$ cat src/rtl/ula_sequential.sv
// ula_sequential: registered WIDTH-bit ALU with a valid/ready handshake.
// Single-cycle ops (ADD/SUB/AND/OR/XOR/illegal) are computed on the accept
// edge; MUL runs a shift-add loop, one multiplier bit per cycle, LSB first.
module ula_sequential #(
    parameter int WIDTH = 8
) (
    input  logic             CLK,
    input  logic             RST,
    input  logic             IN_VALID,
    output logic             IN_READY,
    input  logic [2:0]       OP,
    input  logic [WIDTH-1:0] A,
    input  logic [WIDTH-1:0] B,
    input  logic             CIN,
    output logic             OUT_VALID,
    input  logic             OUT_READY,
    output logic [WIDTH-1:0] RESULT,
    output logic [WIDTH-1:0] RESULT_HI,
    output logic             CARRY,
    output logic             ZERO,
    output logic             NEG,
    output logic             OVF,
    output logic             ERR
);

    typedef enum logic [1:0] {IDLE, BUSY, DONE} state_t;

    localparam logic [2:0]       OP_ADD   = 3'b000;
    localparam logic [2:0]       OP_SUB   = 3'b001;
    localparam logic [2:0]       OP_AND   = 3'b010;
    localparam logic [2:0]       OP_OR    = 3'b011;
    localparam logic [2:0]       OP_XOR   = 3'b100;
    localparam logic [2:0]       OP_MUL   = 3'b101;
    localparam logic [WIDTH-1:0] CNT_LAST = WIDTH'(WIDTH - 1);

    state_t state, state_next;

    logic             accept;
    logic             step_last;
    logic [WIDTH-1:0] a_reg;
    logic [WIDTH-1:0] hi;
    logic [WIDTH-1:0] lo;
    logic [WIDTH-1:0] cnt;
    logic [WIDTH:0]   mul_sum;
    logic [WIDTH-1:0] hi_next;
    logic [WIDTH-1:0] lo_next;

    logic [WIDTH:0]   add_full;
    logic [WIDTH:0]   sub_full;
    logic [WIDTH-1:0] op_res;
    logic             op_carry;
    logic             op_ovf;
    logic             op_err;
    logic             op_zero;

    // Signed overflow: operands agree in sign but the sum does not.
    function automatic logic add_ovf(input logic am, input logic bm, input logic rm);
        return (am == bm) && (rm != am);
    endfunction

    // Signed overflow for A-B: operands differ in sign and result flips from A.
    function automatic logic sub_ovf(input logic am, input logic bm, input logic rm);
        return (am != bm) && (rm != am);
    endfunction

    assign IN_READY  = (state == IDLE);
    assign OUT_VALID = (state == DONE);
    assign accept    = IN_VALID && (state == IDLE);
    assign step_last = (state == BUSY) && (cnt == CNT_LAST);

    // One shift-add step: add multiplicand to the high half when the current
    // multiplier bit is set, then shift the whole {hi,lo} pair right by one.
    assign mul_sum = {1'b0, hi} + {1'b0, (lo[0] ? a_reg : {WIDTH{1'b0}})};
    assign hi_next = mul_sum[WIDTH:1];
    assign lo_next = {mul_sum[0], lo[WIDTH-1:1]};

    assign add_full = {1'b0, A} + {1'b0, B} + {{WIDTH{1'b0}}, CIN};
    assign sub_full = {1'b0, A} - {1'b0, B} - {{WIDTH{1'b0}}, CIN};

    // State register.
    always_ff @(posedge CLK or posedge RST) begin
        if (RST) state <= IDLE;
        else     state <= state_next;
    end

    // Next-state decode.
    always_comb begin
        state_next = state;
        case (state)
            IDLE: if (accept) state_next = (OP == OP_MUL) ? BUSY : DONE;
            BUSY: if (step_last) state_next = DONE;
            DONE: if (OUT_READY) state_next = IDLE;
            default: state_next = IDLE;
        endcase
    end

    // Single-cycle result and flags from the live operands (used on accept).
    always_comb begin
        op_res   = '0;
        op_carry = 1'b0;
        op_ovf   = 1'b0;
        op_err   = 1'b0;
        case (OP)
            OP_ADD: begin
                op_res   = add_full[WIDTH-1:0];
                op_carry = add_full[WIDTH];
                op_ovf   = add_ovf(A[WIDTH-1], B[WIDTH-1], add_full[WIDTH-1]);
            end
            OP_SUB: begin
                op_res   = sub_full[WIDTH-1:0];
                op_carry = sub_full[WIDTH];
                op_ovf   = sub_ovf(A[WIDTH-1], B[WIDTH-1], sub_full[WIDTH-1]);
            end
            OP_AND: op_res = A & B;
            OP_OR:  op_res = A | B;
            OP_XOR: op_res = A ^ B;
            OP_MUL: op_res = '0;
            default: op_err = 1'b1;
        endcase
        op_zero = op_err || (op_res == '0);
    end

    // Operand latch, multiply loop and registered outputs.
    always_ff @(posedge CLK or posedge RST) begin
        if (RST) begin
            a_reg     <= '0;
            hi        <= '0;
            lo        <= '0;
            cnt       <= '0;
            RESULT    <= '0;
            RESULT_HI <= '0;
            CARRY     <= 1'b0;
            ZERO      <= 1'b0;
            NEG       <= 1'b0;
            OVF       <= 1'b0;
            ERR       <= 1'b0;
        end else if (accept) begin
            a_reg <= A;
            hi    <= '0;
            lo    <= B;
            cnt   <= '0;
            if (OP != OP_MUL) begin
                RESULT    <= op_res;
                RESULT_HI <= '0;
                CARRY     <= op_carry;
                ZERO      <= op_zero;
                NEG       <= op_res[WIDTH-1];
                OVF       <= op_ovf;
                ERR       <= op_err;
            end
        end else if (state == BUSY) begin
            hi  <= hi_next;
            lo  <= lo_next;
            cnt <= cnt + 1'b1;
            if (step_last) begin
                RESULT    <= lo_next;
                RESULT_HI <= hi_next;
                CARRY     <= (hi_next != '0);
                ZERO      <= ({hi_next, lo_next} == '0);
                NEG       <= lo_next[WIDTH-1];
                OVF       <= 1'b0;
                ERR       <= 1'b0;
            end
        end
    end

endmodule

$ cat config.mk
export PLATFORM = asap7
export DESIGN_NAME = ula_sequential
export DESIGN_NICKNAME = d
export VERILOG_FILES = /design/src/rtl/ula_sequential.sv
export SDC_FILE = /design/constraint.sdc
export NUM_CORES = 1
export LEC_CHECK = 0
export ABC_AREA = 1
export BUFFER_PORTS_ARGS = -buffer_cell BUFx4_ASAP7_75t_R
export CAP_MARGIN = 20
export CORE_MARGIN = 1
export CORE_UTILIZATION = 35
export CORNER = TC
export CTS_CLUSTER_DIAMETER = 5
export DETAILED_ROUTE_END_ITERATION = 8
export GPL_ROUTABILITY_DRIVEN = 1
export PLACE_DENSITY = 0.64
export SYNTH_ARGS = -nofsm -noshare
export SYNTH_HDL_FRONTEND = slang
export SYNTH_SLANG_ARGS = --single-unit
export TNS_END_PERCENT = 1
$ cat constraint.sdc
# times in ps, capacitances in fF
create_clock -name CLK -period 460 [get_ports CLK]
set_input_delay 92 -clock CLK [delete_from_list [all_inputs] [get_ports CLK]]
set_output_delay 92 -clock CLK [all_outputs]
set_load 10 [all_outputs]
$ cat asap7_excerpts/config.mk
# From asap7/config.mk (excerpt)
# The design's config.mk overrides what is set with ?=.
export DONT_USE_CELLS          = *x1p*_ASAP7* *xp*_ASAP7*
export DONT_USE_CELLS          += SDF* ICG*
export IO_PLACER_H             ?= M4
export IO_PLACER_V             ?= M5
export MIN_ROUTING_LAYER       ?= M2
export MIN_CLK_ROUTING_LAYER   ?= M4
export MAX_ROUTING_LAYER       ?= M7
$ cat asap7_excerpts/tech.lef
# From asap7/lef/asap7_tech_1x_201209.lef (excerpt)
LAYER M2
  TYPE ROUTING ;
  DIRECTION HORIZONTAL ;
  WIDTH 0.018 ;
  PITCH 0.045 0.036 ;
END M2
LAYER M3
  TYPE ROUTING ;
  DIRECTION VERTICAL ;
  PITCH 0.036 ;
  WIDTH 0.018 ;
END M3
LAYER M4
  TYPE ROUTING ;
  DIRECTION HORIZONTAL ;
  PITCH 0.048 ;
  WIDTH 0.024 ;
END M4
LAYER M5
  TYPE ROUTING ;
  DIRECTION VERTICAL ;
  PITCH 0.048 ;
  WIDTH 0.024 ;
END M5
LAYER M6
  TYPE ROUTING ;
  DIRECTION HORIZONTAL ;
  PITCH 0.064 ;
  WIDTH 0.032 ;
END M6
LAYER M7
  TYPE ROUTING ;
  DIRECTION VERTICAL ;
  PITCH 0.064 ;
  WIDTH 0.032 ;
  TYPE ROUTING ;
  DIRECTION VERTICAL ;
END M7
# From asap7/lef/asap7sc7p5t_28_R_1x_220121a.lef (excerpt)
SITE asap7sc7p5t
  CLASS CORE ;
  SIZE 0.054 BY 0.270 ;
END asap7sc7p5t
$ cat asap7_excerpts/setRC.tcl
# From asap7/setRC.tcl (excerpt)
# Resistance in kohm and capacitance in fF, per um of wire. Final timing uses extracted values instead.
set_layer_rc -layer M2 -resistance 4.62311E-02 -capacitance 1.84542E-01
set_layer_rc -layer M3 -resistance 3.63251E-02 -capacitance 1.53955E-01
set_layer_rc -layer M4 -resistance 2.03083E-02 -capacitance 1.89434E-01
set_layer_rc -layer M5 -resistance 1.93005E-02 -capacitance 1.71593E-01
set_layer_rc -layer M6 -resistance 1.18619E-02 -capacitance 1.76146E-01
set_layer_rc -layer M7 -resistance 1.25311E-02 -capacitance 1.47030E-01
set_wire_rc -signal -resistance 3.23151E-02 -capacitance 1.73323E-01
set_wire_rc -clock -resistance 5.13971E-02 -capacitance 1.44549E-01
$ cat asap7_excerpts/cells.lib
/* An excerpt, not the whole library; the values are those that the flow read. It holds, for a
   selection of cell families, the type with the most instances after synthesis of the first run.
   Some cells of the worst setup path after layout of the first run are included. Some of that
   path's arcs have their delay table, with only the index points near the path's slews and loads.
   Of an arc's conditions, only those that set its delay on the path are kept. Further tables are
   examples, with their first few index points only. Units and nominal conditions, the same in each
   file, are given once. Other cells, attributes and tables are omitted. */
/* asap7/lib/NLDM/asap7sc7p5t_AO_RVT_TT_nldm_211120.lib.gz */
library (asap7sc7p5t_AO_RVT_TT_nldm_211120) {
  delay_model : table_lookup;
  capacitive_load_unit (1,ff);
  leakage_power_unit : "1pW";
  time_unit : "1ps";
  voltage_unit : "1V";
  nom_temperature : 25;
  nom_voltage : 0.7;
  operating_conditions (PVT_0P7V_25C) {
    process : 1;
    temperature : 25;
    voltage : 0.7;
  }
  lu_table_template (delay_template_7x7_x1) {
    variable_1 : input_net_transition;
    variable_2 : total_output_net_capacitance;
  }
  cell (AOI21x1_ASAP7_75t_R) {
    area : 0.11664;
    pin (Y) {
      direction : output;
      function : "(!A1 * !B) + (!A2 * !B)";
      max_capacitance : 23.04;
      timing () {
        related_pin : "A1";
        timing_sense : negative_unate;
        timing_type : combinational;
        cell_rise (delay_template_7x7_x1) {
          index_1 ("20, 40, 80");
          index_2 ("0.36, 0.72");
          values ( \
            "11.3523, 13.1862", \
            "14.0244, 16.2676", \
            "17.652, 20.5983" \
          );
        }
      }
    }
    pin (A1) {
      direction : input;
      capacitance : 1.11252;
      rise_capacitance : 1.09883;
      fall_capacitance : 1.11252;
    }
    pin (A2) {
      direction : input;
      capacitance : 0.963289;
      rise_capacitance : 0.963289;
      fall_capacitance : 0.962465;
    }
    pin (B) {
      direction : input;
      capacitance : 1.13437;
      rise_capacitance : 1.13437;
      fall_capacitance : 1.1324;
    }
  }
}
/* asap7/lib/NLDM/asap7sc7p5t_INVBUF_RVT_TT_nldm_220122.lib.gz */
library (asap7sc7p5t_INVBUF_RVT_TT_nldm_211120) {
  lu_table_template (delay_template_7x7_x1) {
    variable_1 : input_net_transition;
    variable_2 : total_output_net_capacitance;
  }
  cell (BUFx3_ASAP7_75t_R) {
    area : 0.08748;
    pin (Y) {
      direction : output;
      function : "A";
      max_capacitance : 92.16;
      timing () {
        related_pin : "A";
        timing_sense : positive_unate;
        timing_type : combinational;
        cell_rise (delay_template_7x7_x1) {
          index_1 ("10, 20, 40");
          index_2 ("1.44, 2.88, 5.76");
          values ( \
            "17.108, 19.5031, 23.7218", \
            "20.3993, 22.7706, 26.961", \
            "25.6271, 28.069, 32.3295" \
          );
        }
      }
    }
    pin (A) {
      direction : input;
      capacitance : 0.62959;
      rise_capacitance : 0.62959;
      fall_capacitance : 0.629566;
    }
  }
  cell (INVx1_ASAP7_75t_R) {
    area : 0.04374;
    leakage_power () {
      value : 51.1588;
    }
    pin (Y) {
      direction : output;
      function : "!A";
      max_capacitance : 46.08;
      timing () {
        related_pin : "A";
        timing_sense : negative_unate;
        timing_type : combinational;
        cell_fall (delay_template_7x7_x1) {
          index_1 ("20, 40, 80, 160");
          index_2 ("1.44, 2.88");
          values ( \
            "13.3743, 18.4017", \
            "17.8226, 24.5832", \
            "23.7179, 33.1966", \
            "31.2389, 44.3655" \
          );
        }
      }
    }
    pin (A) {
      direction : input;
      capacitance : 0.619928;
      rise_capacitance : 0.619928;
      fall_capacitance : 0.619647;
    }
  }
}
/* asap7/lib/NLDM/asap7sc7p5t_OA_RVT_TT_nldm_211120.lib.gz */
library (asap7sc7p5t_OA_RVT_TT_nldm_211120) {
  lu_table_template (delay_template_7x7_x1) {
    variable_1 : input_net_transition;
    variable_2 : total_output_net_capacitance;
  }
  cell (OAI21x1_ASAP7_75t_R) {
    area : 0.11664;
    pin (Y) {
      direction : output;
      function : "(!A1 * !A2) + (!B)";
      max_capacitance : 46.08;
      timing () {
        related_pin : "B";
        timing_sense : negative_unate;
        timing_type : combinational;
        when : "(!A1 * A2)";
        cell_fall (delay_template_7x7_x1) {
          index_1 ("20, 40");
          index_2 ("0.72, 1.44, 2.88, 5.76");
          values ( \
            "12.418, 15.0063, 19.373, 27.5656", \
            "15.9785, 19.4435, 25.0625, 34.3845" \
          );
        }
      }
    }
    pin (A1) {
      direction : input;
      capacitance : 1.1124;
      rise_capacitance : 1.1124;
      fall_capacitance : 1.09705;
    }
    pin (A2) {
      direction : input;
      capacitance : 0.952497;
      rise_capacitance : 0.952497;
      fall_capacitance : 0.952422;
    }
    pin (B) {
      direction : input;
      capacitance : 1.25069;
      rise_capacitance : 1.24855;
      fall_capacitance : 1.25069;
    }
  }
}
/* asap7/lib/NLDM/asap7sc7p5t_SEQ_RVT_TT_nldm_220123.lib */
library (asap7sc7p5t_SEQ_RVT_TT_nldm_220123) {
  power_lut_template (passive_power_template_7x1) {
    variable_1 : input_transition_time;
  }
  cell (DFFASRHQNx1_ASAP7_75t_R) {
    area : 0.37908;
    leakage_power () {
      value : 288.555;
    }
    pin (QN) {
      direction : output;
      function : "IQN";
      max_capacitance : 46.08;
    }
    pin (CLK) {
      direction : input;
      capacitance : 0.462899;
      rise_capacitance : 0.462899;
      fall_capacitance : 0.461096;
      internal_power () {
        when : "(!D * !RESETN * !SETN * !QN)";
        rise_power (passive_power_template_7x1) {
          index_1 ("5, 10, 20");
          values ( \
            "0.267014, 0.264108, 0.259228" \
          );
        }
      }
    }
    pin (D) {
      direction : input;
      capacitance : 0.561679;
      rise_capacitance : 0.561679;
      fall_capacitance : 0.558755;
    }
    pin (RESETN) {
      direction : input;
      capacitance : 0.73979;
      rise_capacitance : 0.73979;
      fall_capacitance : 0.737324;
    }
    pin (SETN) {
      direction : input;
      capacitance : 1.07945;
      rise_capacitance : 1.07724;
      fall_capacitance : 1.07945;
    }
    ff (IQN,IQNN) {
      clear : "!SETN";
      clocked_on : "CLK";
      next_state : "!D";
      preset : "!RESETN";
    }
  }
}
/* asap7/lib/NLDM/asap7sc7p5t_SIMPLE_RVT_TT_nldm_211120.lib.gz */
library (asap7sc7p5t_SIMPLE_RVT_TT_nldm_211120) {
  cell (NOR2x1_ASAP7_75t_R) {
    area : 0.08748;
    leakage_power () {
      value : 82.0628;
    }
    pin (Y) {
      direction : output;
      function : "(!A * !B)";
      max_capacitance : 46.08;
    }
    pin (A) {
      direction : input;
      capacitance : 1.00136;
      rise_capacitance : 0.963743;
      fall_capacitance : 1.00136;
    }
    pin (B) {
      direction : input;
      capacitance : 1.01718;
      rise_capacitance : 1.01718;
      fall_capacitance : 1.01471;
    }
  }
}
======== Word-level counts from Yosys, hierarchy flattened ========
Index checks and enable logic that the tools add are counted.
word-level totals
  bits in latches ......................... 0
  word-level logic and storage cells ...... 95
  input port bits ......................... 24
  memories kept ........................... 0
  bits in registers ....................... 55
  memory bits (writable) .................. 0
  output and inout bits ................... 23
  ROM bits ................................ 0
cells by class
  add/subtract/negate cells ............... 6
  equal/unequal tests ..................... 17
  bitwise operators ....................... 3
  shifts and indexed selects .............. 0
  reductions and logical operators ........ 15
  muxes and demuxes ....................... 42
  multiply operators ...................... 0
  order comparisons ....................... 0
  divide/modulo/power cells ............... 0
operators with widths
  cell                   number
  $mux W8                15
  $pmux W8 S5            1
  $mux W1                19
  $add A8 B8 Y9          2
  $logic_not A16 Y1      1
  $add A9 B1 Y9          1
  $sub A8 B8 Y9          1
  $sub A9 B1 Y9          1
  $add A8 B1 Y8 const B  1
  $and A8 B8 Y8          1
  $eq A8 B3 Y1 const B   1
  $logic_not A8 Y1       1
  $mux W2                4
  $or A8 B8 Y8           1
  $reduce_bool A8 Y1     1
  $xor A8 B8 Y8          1
  $eq A3 B2 Y1 const B   2
  $eq A3 B3 Y1 const B   2
  $ne A2 B1 Y1 const B   3
  $pmux W2 S3            1
  $reduce_and A3 Y1      2
  $reduce_or A6 Y1       1
  $logic_and A1 B1 Y1    4
  $pmux W1 S2            2
  11 further kinds       14

======== Logic depth before layout (Yosys ltp) ========
Gate-level depths: netlist of the first run.
  word-level depth ........................ 7
  mapped depth ............................ 18
  mapped depth without buffers ............ 17

======== Least setup slack after synthesis of the first run ========
OpenSTA, ideal clock, no wires.
  path type ............................... register to register
  from .................................... register lo[0]
  to ...................................... register ZERO
  cell stages (with the launch flop) ...... 18
  data arrival time ....................... 463.1 ps
  buffers on the path ..................... 1
  required time ........................... 437.8 ps
  period minus slack after synthesis ...... 485.2 ps
  setup slack ............................. -25.2 ps
  library setup time ...................... 22.1 ps
  path through ............................ DFFASRHQNx1 > BUFx3 > INVx1 > NAND2x1 > OA21x2 > OAI21x1 > AO21x1 > OA211x2 > AO21x1 > FAx1 > INVx1 > FAx1 > INVx1 > NOR2x1 > AND4x1 > AND5x1 > AOI21x1 > AOI21x1
on the way
  word-level cells in the longest chain between the ends .. 6
ends and longest elaborated chain
  item                      RTL line  RTL
  start: declaration        42        logic [WIDTH-1:0] lo;
  start signal: assignment  153       lo <= lo_next;
  $mux W8                   73        assign mul_sum = {1'b0, hi} + {1'b0, (lo[0] ? a_reg : {WIDTH{1'b0}})};
  $add A8 B8 Y9             73
  $logic_not A16 Y1         159       ZERO <= ({hi_next, lo_next} == '0);
  $mux W1                   155       if (step_last) begin
  $mux W1                   151       end else if (state == BUSY) begin
  $mux W1                   137       end else if (accept) begin
  end signal: assignment    146       ZERO <= op_zero;
  end signal: assignment    159
  end: declaration          20        output logic ZERO,
No other way between the ends. The select of a mux whose other input is x is not followed.
A chain may end at the register's enable or synchronous reset.

======== Worst setup path after layout of the first run ========
Ends and elaborated chain as after synthesis.

======== The excerpt's cells in the synthesized netlist of the first run ========
cells by type
  cell              number  area (sq um)
  INVx1             107     4.680
  NOR2x1            65      5.686
  DFFASRHQNx1       54      20.470
  OAI21x1           28      3.266
  AOI21x1           17      1.983
  BUFx3             3       0.262
  other types (30)  254     27.775
  total             528     64.123

======== Worst setup path after layout of the first run, arc by arc ========
With extracted wires. A load is pins plus wire; the timer also models wire resistance, so a delay can differ from the table's value at that load.
start of the path
  path type ............................... register to register
  clock arrival at the launching flip-flop .. 60.1 ps
arc by arc
  cell         arc        transitions   wire delay to the input (ps)  slew at the input (ps)  fanout  load capacitance (fF)  cell delay (ps)
  DFFASRHQNx1  CLK -> QN  rise -> rise  0.0                           30.6                    2       1.79                   66.5
  BUFx3        A -> Y     rise -> rise  0.1                           29.7                    2       1.93                   23.7
  BUFx3        A -> Y     rise -> rise  0.1                           10.7                    5       4.64                   22.1
  OR3x1        A -> Y     rise -> rise  0.2                           18.3                    2       2.18                   23.3
  OAI21x1      B -> Y     rise -> fall  0.2                           23.0                    2       1.45                   15.6
  AO21x1       B -> Y     fall -> fall  0.2                           17.3                    1       0.63                   23.5
  OA211x2      B -> Y     fall -> fall  0.1                           9.6                     1       0.68                   34.5
  AO21x1       B -> Y     fall -> fall  0.1                           12.8                    1       1.53                   26.1
  FAx1         CI -> CON  fall -> rise  0.1                           15.5                    2       1.47                   27.8
  INVx1        A -> Y     rise -> fall  0.1                           45.6                    2       2.43                   23.4
  FAx1         CI -> SN   fall -> rise  0.2                           27.3                    1       0.70                   40.3
  INVx1        A -> Y     rise -> fall  0.1                           37.2                    2       1.84                   18.9
  NOR2x1       B -> Y     fall -> rise  0.1                           21.6                    1       0.73                   12.6
  AND4x1       D -> Y     rise -> rise  0.1                           22.4                    1       0.63                   31.8
  AND5x1       A -> Y     rise -> rise  0.0                           15.2                    2       1.70                   40.7
  AOI21x1      A2 -> Y    rise -> fall  0.1                           24.4                    1       1.15                   13.1
  AOI21x1      A1 -> Y    fall -> rise  0.1                           27.9                    1       0.61                   13.8
at the end point
  data arrival time ....................... 520.0 ps
  required time ........................... 502.9 ps
  setup slack ............................. -17.2 ps

==> results of run 1 <==
## worst reg2reg max path: stages (launching register included)
cell and delay [ps]:
DFFASRHQNx1 67, BUFx3 24, BUFx3 22, OR3x1 24
OAI21x1 16, AO21x1 24, OA211x2 35, AO21x1 26
FAx1 28, INVx1 24, FAx1 41, INVx1 19
NOR2x1 13, AND4x1 32, AND5x1 41, AOI21x1 13
AOI21x1 14
## metal layers
| metal | global-route usage, % | vias to the layer above |
|---|---|---|
| M1 | - | 1845 |
| M2 | 16.49 | 2730 |
| M3 | 14.88 | 264 |
| M4 | 1.600 | 35 |
| M5 | 1.629 | 0 |
| M6 | 0 | 0 |
| M7 | 0 | - |
## placed cells by master (no fill, tap or decap), drive strengths merged
cell | netlist | layout
INV | 116 | 118
BUF | 18 | 72
NOR2 | 67 | 67
DFFASRHQN | 54 | 54
TIEHI | 1 | 54
NAND2 | 49 | 49
AO21 | 32 | 32
AO32 | 28 | 28
OAI21 | 28 | 28
AND2 | 24 | 24
AOI21 | 17 | 17
XOR2 | 15 | 15
OA21 | 13 | 13
AND3 | 9 | 9
FA | 8 | 8
XNOR2 | 7 | 7
AO221 | 7 | 7
OR3 | 5 | 5
NAND3 | 5 | 5
AND4 | 4 | 4
MAJ | 4 | 4
OR2 | 4 | 4
NOR3 | 3 | 3
AOI22 | 3 | 3
OA211 | 2 | 2
AND5 | 2 | 2
OAI22 | 2 | 2
AOI211 | 1 | 1
## synth_stat cells
| master | instances |
|---|---|
| INVx4 | 1 |
| BUFx3 | 3 |
| NOR2x1 | 65 |
| TIEHIx1 | 1 |
| AOI211x1 | 1 |
| INVx1 | 107 |
| AOI21x1 | 17 |
| OAI22x1 | 2 |
| AND3x1 | 9 |
| INVx3 | 1 |
| XOR2x2 | 15 |
| BUFx6f | 5 |
| AND4x1 | 4 |
| NAND2x2 | 4 |
| NOR3x1 | 3 |
| OA211x2 | 2 |
| DFFASRHQNx1 | 54 |
| AND2x2 | 23 |
| MAJx2 | 4 |
| AO221x1 | 7 |
| OR3x1 | 5 |
| OR2x2 | 4 |
| AOI22x1 | 3 |
| OA21x2 | 13 |
| AO21x1 | 32 |
| AND5x1 | 2 |
| NAND3x1 | 5 |
| BUFx2 | 10 |
| NOR2x2 | 2 |
| INVx2 | 7 |
| OAI21x1 | 28 |
| FAx1 | 8 |
| NAND2x1 | 45 |
| AND2x4 | 1 |
| XNOR2x2 | 7 |
| AO32x1 | 28 |
## area by class of cell
type,instances,share of cell area [%]
well taps,98,3.820
multi-input cells,339,48.98
tie cells,54,3.157
flip-flops and latches,54,27.36
clock buffers,6,0.7796
inverters,116,7.075
repair buffers,66,8.614
clock inverters,2,0.2144
## repair_timing
item                                    in CTS  in global routing
pin swaps                                    3                  0
setup buffers                                3                  0
endpoints found under the setup margin       2                  2
## where the power goes
group	total (mW)	internal (mW)	switching [mW]	leakage, nW
clock network	0.0696	0.0240	0.0456	0.844
logic	0.0835	0.0303	0.0531	52.9
registers	0.0922	0.0922	0	9.07
total	0.245	0.147	0.0987	62.8
## metrics by stage
stage | setup TNS (ps) | util (%)
after global placement | -11.92 | 41.32
final | -27.79 | 41.89
after floorplan | -40.41 | -
after CTS | -21.12 | 41.89
after detailed placement | -28.77 | 41.32
after global routing | -68.50 | 41.89
## worst max path at each step
| stage | cells after the start | start | endpoint |
|---|---|---|---|
| floorplan | 18 | lo[0] | ZERO |
| global placement | 16 | lo[0] | ZERO |
| detailed placement | 16 | lo[0] | ZERO |
| CTS | 16 | lo[0] | ZERO |
| global route | 16 | lo[0] | ZERO |
| finish | 16 | lo[0] | ZERO |
## logic make-up (layout without fill, tap and decap cells)
family	Yosys count	count (layout)	share of synthesized area (%)
simple gates	172	172	25.19
buf+inv	134	190	10.87
compound gates	133	133	23.08
flops	54	54	31.92
xor+xnor	22	22	5.503
fa+ha+maj	12	12	3.365
other cells	1	54	0.06821
==> flow_metrics.env, run 1 <==
export IMPL_place_inst=724
export IMPL_cp_slowest_cell="DFFASRHQNx1"
export IMPL_holdPathEnd="RESULT[0]"
export IMPL_fmax_mhz=2096
export IMPL_synth_area_um2=64.12
export IMPL_grt_overflow_total=0
export IMPL_first_pass_iters=4
export IMPL_top_layer_used="M5"
export IMPL_routed_wl_m3_um=715
export IMPL_synth_area_leaders="DFFASRHQNx1, NOR2x1, INVx1"
export IMPL_critPathMaxFanout=5
export IMPL_p_per_area_nw_per_um2=3279
export IMPL_r2r_setup_slack_ps=-17
export IMPL_cts_root_buffer="BUFx4"
export IMPL_synth_top_area_cell="DFFASRHQNx1"
export IMPL_wl_per_cell_um=1.895
export IMPL_area_growth_pct=16.67
export IMPL_timing_hold_ws_ps=58.08
export IMPL_syn_area_per_cell_um2=0.1214
export IMPL_cp_cell_sequence="BUFx3 > BUFx3 > OR3x1 > OAI21x1 > AO21x1 > OA211x2 > AO21x1 > FAx1 > INVx1 > FAx1 > INVx1 > NOR2x1 > AND4x1 > AND5x1 > AOI21x1 > AOI21x1"
export IMPL_netlist_instances=528
export IMPL_ant_nets=0
export IMPL_port_buffers=46
export IMPL_clock_tree_buffer_depth=2
export IMPL_fin_nets=668
export IMPL_grt_max_degree=55
export IMPL_r2r_start="lo[0]"
export IMPL_rr_worst_depth=16
export IMPL_final_max_slew_viol_count=0
export IMPL_regArea_um2=20.47
export IMPL_holdBufCountCts=0
export IMPL_skew_ps=4.347
export IMPL_drive_above_1_share_pct=25.27
export IMPL_start_kind="flop"
export IMPL_status="finished with violations"
export IMPL_cts_tree="done"
export IMPL_pre_cts_slack_ps=-17.02
export IMPL_p_leak_nw=62.81
export IMPL_period_minus_slack_ps=477.2
export IMPL_instances_no_fill=735
export IMPL_start_util_pct=35.90
export IMPL_clk_latency_ps=61
export IMPL_die_x_um=15.54
export IMPL_wl_m4_um=119
export IMPL_cts_sinks=54
export IMPL_htreeDepth=2
export IMPL_critical_path_buf_inv_count=4
export IMPL_placed_area_um2=73.80
export IMPL_core_um2=178.6
export IMPL_ys_seq_elements=54
export IMPL_arrival_ps=520
export IMPL_rows=49
export IMPL_post_cts_resized=0
export IMPL_rsz0062_at_grt="true"
export IMPL_relSlewSlack_pct=25.62
export IMPL_finalHoldViolCount=0
export IMPL_pin_count=47
export IMPL_critical_path_max_stage_delay_ps=67
export IMPL_grtUsageTotal_pct=7.146
export IMPL_dp_hpwl_mm=1.133
export IMPL_worstReg2RegEnd="ZERO"
export IMPL_cts_clk_slew_worst_paths_ps=31
export IMPL_n_antenna_cell=0
export IMPL_grt_pass1_wl_mm=2.255
export IMPL_synth_distinct_cells=36
export IMPL_violations="negative setup slack"
export IMPL_wl_m2_um=522
export IMPL_endpoint_kind="flop"
export IMPL_grt_pass1_vias=4626
export IMPL_irDropWorstVdd_uv=1142
export IMPL_cts_buffers=5
export IMPL_drt_wl_total_mm=1.393
export IMPL_routed_via_density=6.631
export IMPL_setup_ws_ps=-17.16
export IMPL_worstSetupPathType="flop to flop"
export IMPL_total_power_mw=0.2453
export IMPL_finalSetupViolCount=2
export IMPL_ys_warn_count=1
export IMPL_cp_top_family="compound AO/OA/AOI/OAI gates"
export IMPL_drc=0
export IMPL_cap_violations=0
export IMPL_fillers=932
export IMPL_initialDrtViolationCount=130
export IMPL_dieArea_um2=241.3
export IMPL_place_congestion=0.5710
export IMPL_die_h_um=15.54
export IMPL_num_vias=4874
export IMPL_synth_top_cell_area_share_pct=31.92
export IMPL_worst_pin_slew_ps=238.0
export IMPL_required_ps=503
export IMPL_min_delay_path_depth=1
export IMPL_hold_path_class="flop to flop"
export IMPL_finalInstanceArea_um2=74.81
export IMPL_yosysSeqAreaShare_pct=31.92
export IMPL_multi_input_area_um2=36.64
export IMPL_fin_crit_sh_pct=103.7
export IMPL_hold_path_startpoint="RESULT[0]"
Power figures use the tool's default switching activity.
==> run 2, diff against run 1 <==
--- a/config.mk
+++ b/config.mk
@@ -18,4 +18,3 @@
 export SYNTH_ARGS = -nofsm -noshare
 export SYNTH_HDL_FRONTEND = slang
 export SYNTH_SLANG_ARGS = --single-unit
-export TNS_END_PERCENT = 1
==> flow_metrics.env, run 2 (synthesis gave the netlist of run 1 again) <==
export IMPL_status="finished with violations"
export IMPL_violations="negative setup slack"
export IMPL_arrival_ps=522
export IMPL_cts_sinks=54
export IMPL_wl_per_cell_um=1.863
export IMPL_fin_nets=672
export IMPL_min_delay_path_depth=2
export IMPL_rows=49
export IMPL_drt_wl_total_mm=1.377
export IMPL_rsz0062_at_grt="true"
export IMPL_worst_pin_slew_ps=241.9
export IMPL_num_vias=4853
export IMPL_fmax_mhz=2086
export IMPL_grtUsageTotal_pct=7.016
export IMPL_relSlewSlack_pct=24.42
export IMPL_cts_clk_slew_worst_paths_ps=30
export IMPL_n_antenna_cell=0
export IMPL_finalInstanceArea_um2=75.58
export IMPL_drc=0
export IMPL_setup_ws_ps=-19.43
export IMPL_cap_violations=0
export IMPL_worstSetupPathType="flop to flop"
export IMPL_initialDrtViolationCount=93
export IMPL_final_cell_mix="INVx1, NOR2x1, DFFASRHQNx1, TIEHIx1, BUFx4"
export IMPL_worstReg2RegEnd="ZERO"
export IMPL_first_pass_iters=4
export IMPL_clk_latency_ps=60
export IMPL_irDropWorstVdd_uv=1069
export IMPL_cts_tree="done"
export IMPL_finalHoldViolCount=0
export IMPL_dp_hpwl_mm=1.113
export IMPL_holdPathEnd="a_reg[5]"
export IMPL_clock_tree_buffer_depth=2
export IMPL_multi_input_area_um2=36.87
export IMPL_regArea_um2=20.47
export IMPL_die_x_um=15.54
export IMPL_place_inst=724
export IMPL_finalSetupViolCount=2
export IMPL_fillers=939
export IMPL_period_minus_slack_ps=479.4
export IMPL_hold_path_class="input pin to flop"
export IMPL_cts_buffers=5
export IMPL_die_h_um=15.54
export IMPL_hold_path_startpoint="A[5]"
export IMPL_rr_worst_depth=17
export IMPL_port_buffers=46
export IMPL_routed_via_density=6.567
export IMPL_skew_ps=4.425
export IMPL_start_util_pct=35.90
export IMPL_instances_no_fill=739
export IMPL_endpoint_kind="flop"
export IMPL_r2r_start="lo[0]"
export IMPL_start_kind="flop"
export IMPL_drive_above_1_share_pct=26.05
export IMPL_layout_commonest_cell="INVx1"
export IMPL_placed_area_um2=73.86
export IMPL_p_per_area_nw_per_um2=3237
export IMPL_grt_overflow_total=0
export IMPL_critPathMaxFanout=3
export IMPL_grt_max_degree=55
export IMPL_place_congestion=0.5563
export IMPL_pin_count=47
export IMPL_fin_crit_sh_pct=104.2
export IMPL_r2r_setup_slack_ps=-19
export IMPL_htreeDepth=2
export IMPL_ant_nets=0
export IMPL_dieArea_um2=241.3
export IMPL_p_leak_nw=64.43
export IMPL_final_max_slew_viol_count=0
export IMPL_area_growth_pct=17.87
export IMPL_cts_root_buffer="BUFx4"
export IMPL_required_ps=503
export IMPL_core_um2=178.6
export IMPL_grt_pass1_wl_mm=2.219
export IMPL_grt_pass1_vias=4485
[run 2: changes by cell type in the layout (fill, tap and decap cells not counted), sizes merged]
cell,before,now
BUF,72,76
[run 2: critical path, stage by stage (launching register included)]
cell         delay, ps
DFFASRHQNx1         66
BUFx3               25
INVx3               10
AO21x1              26
OAI21x1             11
OAI21x1             14
AO21x1              23
OA211x2             34
AO21x1              27
FAx1                28
INVx1               25
FAx1                40
INVx1               19
NOR2x1              13
AND4x1              36
AND5x2              37
AOI21x1             13
AOI21x1             14
[run 2: how the worst max path moves through the flow]
stage          startpoint  endpoint  slack [ps]  cells after the start
2_1_floorplan       lo[0]      ZERO         -23                     18
3_3_place_gp        lo[0]      ZERO         -12                     17
3_5_place_dp     a_reg[0]      ZERO         -21                     17
4_1_cts             lo[0]      ZERO         -14                     17
5_1_grt             lo[0]      ZERO         -37                     17
6_report            lo[0]      ZERO         -19                     17
[run 2: layer usage]
layer  track usage (%)  vias up  wire length, um
M4               1.600       23              139
M1                   -     1853                -
M3               13.82      268              660
M5               1.394        0               24
M2               17.31     2709              552
M7                   0        -                0
M6                   0        0                0
[run 2: where the power goes]
group / internal, mW / leakage [nW] / switching (mW) / total [mW]
clock: 0.0240 / 0.844 / 0.0448 / 0.0688
sequential: 0.0922 / 9.07 / 0 / 0.0922
combinational: 0.0303 / 54.5 / 0.0533 / 0.0837
[run 2: repair_timing]
item                                    CTS  global route
setup buffers                             3             4
hold buffers                              0             0
endpoints found under the setup margin    2             2
endpoints found under the hold margin     0             0
pin swaps                                 6             6
resized for setup                         2             3
[run 2: through the flow]
| step | setup WS, ps | power, mW | utilization (%) | hold WS, ps | TNS (ps) |
|---|---|---|---|---|---|
| after floorplan | -22.71 | 0.1641 | - | 56.01 | -40.06 |
| final | -19.43 | 0.2447 | 42.32 | 59.78 | -37.32 |
| after global placement | -11.98 | 0.1781 | 41.36 | 60.93 | -16.54 |
| after global routing | -36.64 | 0.2537 | 42.32 | 57.45 | -81.35 |
| after detailed placement | -20.66 | 0.1790 | 41.36 | 59.83 | -34.37 |
| after CTS | -14.17 | 0.2456 | 42.02 | 58.83 | -21.14 |
[run 2: area by class of cell]
cell class	instances	area share [%]
clock inverters	2	0.2122
tie cells	54	3.125
multi-input cells	339	48.78
inverters	116	7.022
flip-flops and latches	54	27.08
clock buffers	6	0.7716
repair buffers	70	9.221
well taps	98	3.781
==> run 3, diff against run 2 <==
==> constraint.sdc (replaced) <==
# times in ps, capacitances in fF
create_clock -name CLK -period 460 [get_ports CLK]
set_input_delay 46 -clock CLK [delete_from_list [all_inputs] [get_ports CLK]]
set_output_delay 46 -clock CLK [all_outputs]
set_load 10 [all_outputs]
==> flow_metrics.env, run 3 (synthesis gave the netlist of run 1 again) <==
export IMPL_worstSetupPathType="flop to flop"
export IMPL_die_x_um=15.54
export IMPL_fillers=953
export IMPL_core_um2=178.6
export IMPL_drive_above_1_share_pct=25.59
export IMPL_finalCoreUtilization_pct=42.18
export IMPL_p_leak_nw=63.69
export IMPL_pre_cts_slack_ps=-23.91
export IMPL_num_vias=4755
export IMPL_status="finished with violations"
export IMPL_layout_commonest_cell="INVx1"
export IMPL_finalHoldViolCount=0
export IMPL_grt_pass1_vias=4545
export IMPL_first_pass_iters=4
export IMPL_critPathMaxFanout=3
export IMPL_rsz0062_at_grt="true"
export IMPL_place_congestion=0.5576
export IMPL_port_buffers=46
export IMPL_final_max_slew_viol_count=0
export IMPL_cts_tree="done"
export IMPL_start_kind="flop"
export IMPL_finalInstanceArea_um2=75.33
export IMPL_skew_ps=4.436
export IMPL_fin_nets=668
export IMPL_finalSetupViolCount=2
export IMPL_start_util_pct=35.90
export IMPL_fmax_mhz=2101
export IMPL_violations="negative setup slack"
export IMPL_dieArea_um2=241.3
export IMPL_grt_max_degree=55
export IMPL_totalNegativeSetupSlack_ps=-25.73
export IMPL_holdBufCountCts=0
export IMPL_place_inst=723
export IMPL_cts_clk_slew_worst_paths_ps=28
export IMPL_n_antenna_cell=0
export IMPL_relSlewSlack_pct=23.97
export IMPL_placed_area_um2=73.77
export IMPL_irDropWorstVdd_uv=1579
export IMPL_initialDrtViolationCount=110
export IMPL_p_per_area_nw_per_um2=3397
export IMPL_drt_wl_total_mm=1.389
export IMPL_fin_crit_sh_pct=103.5
export IMPL_drc=0
export IMPL_hold_path_class="input pin to flop"
export IMPL_period_minus_slack_ps=476.0
export IMPL_clk_latency_ps=59
export IMPL_cts_buffers=5
export IMPL_cap_violations=0
export IMPL_rows=49
export IMPL_dp_hpwl_mm=1.138
export IMPL_clock_tree_buffer_depth=2
export IMPL_htreeDepth=2
export IMPL_die_h_um=15.54
export IMPL_endpoint_kind="flop"
export IMPL_worst_pin_slew_ps=243.3
export IMPL_grtUsageTotal_pct=7.044
export IMPL_cts_sinks=54
export IMPL_required_ps=501
export IMPL_setup_ws_ps=-16.04
export IMPL_total_power_mw=0.2559
export IMPL_timing_hold_ws_ps=15.49
export IMPL_area_growth_pct=17.48
export IMPL_arrival_ps=517
export IMPL_grt_overflow_total=0
export IMPL_ant_nets=0
export IMPL_routed_via_density=6.469
export IMPL_cts_root_buffer="BUFx4"
export IMPL_instances_no_fill=735
export IMPL_pin_count=47
export IMPL_grt_pass1_wl_mm=2.233
export IMPL_final_cell_mix="INVx1, NOR2x1, DFFASRHQNx1, TIEHIx1, BUFx4"
export IMPL_wl_per_cell_um=1.890
==> run 3: cell count changes in the layout (fill, tap and decap cells not counted) <==
cell    before  now
BUFx8        0    1
BUFx6f       3    1
INVx3        3    2
BUFx3       21   19
BUFx10       0    1
INVx4        2    1
==> run 3: path summary, 6_finish.rpt <==
path	start	endpoint	slack, ps	cells after the start
min in group asynchronous	RST	RESULT_HI[5]	45	2
worst max register to register	lo[0]	ZERO	-16	17
worst max-delay path	lo[0]	ZERO	-16	17
worst min-delay path	A[5]	a_reg[5]	15	2
max in group asynchronous	RST	hi[2]	365	2
worst min register to register	RESULT[0]	RESULT[0]	60	1
==> run 3: per-layer routing <==
layer / share of wire (%) / track usage, % / wire length, um
M2: 40 / 17.27 / 553
M3: 48 / 14.11 / 673
M7: 0 / 0 / 0
M5: 1.9 / 1.377 / 27
M4: 9.6 / 1.439 / 134
M6: 0 / 0 / 0
==> run 3: layout make-up <==
class | count | area, um2 | share of cell area, %
clock buffer | 8 | 0.9623 | 1.277
inverter | 116 | 5.307 | 7.045
timing repair buffer | 66 | 6.503 | 8.632
multi-input combinational | 339 | 36.87 | 48.95
sequential | 54 | 20.47 | 27.17
tie | 54 | 2.362 | 3.135
tap | 98 | 2.858 | 3.793
==> run 3: timing repair <==
| action | in CTS | in global routing |
|---|---|---|
| gates cloned | 0 | 0 |
| pin swaps | 3 | 0 |
| setup buffers | 2 | 2 |
| endpoints found under the setup margin | 2 | 2 |
| gates resized for setup | 2 | 1 |
==> run 3: critical path, stage by stage (launching register included) <==
cell and delay (ps):
DFFASRHQNx1 66, BUFx3 26, INVx3 10, AO21x1 26, OAI21x1 12, OAI21x1 14
AO21x1 23, OA211x2 34, AO21x1 26, FAx1 27, INVx1 23, FAx1 41
INVx1 19, NOR2x1 12, AND4x1 35, AND5x2 36, AOI21x1 12, AOI21x1 15
==> run 3: report_power, final <==
group          switching (mW)  internal [mW]  leakage (nW)
Sequential                  0         0.0923          9.07
Clock                  0.0423         0.0383          1.21
Combinational          0.0531         0.0299          53.4
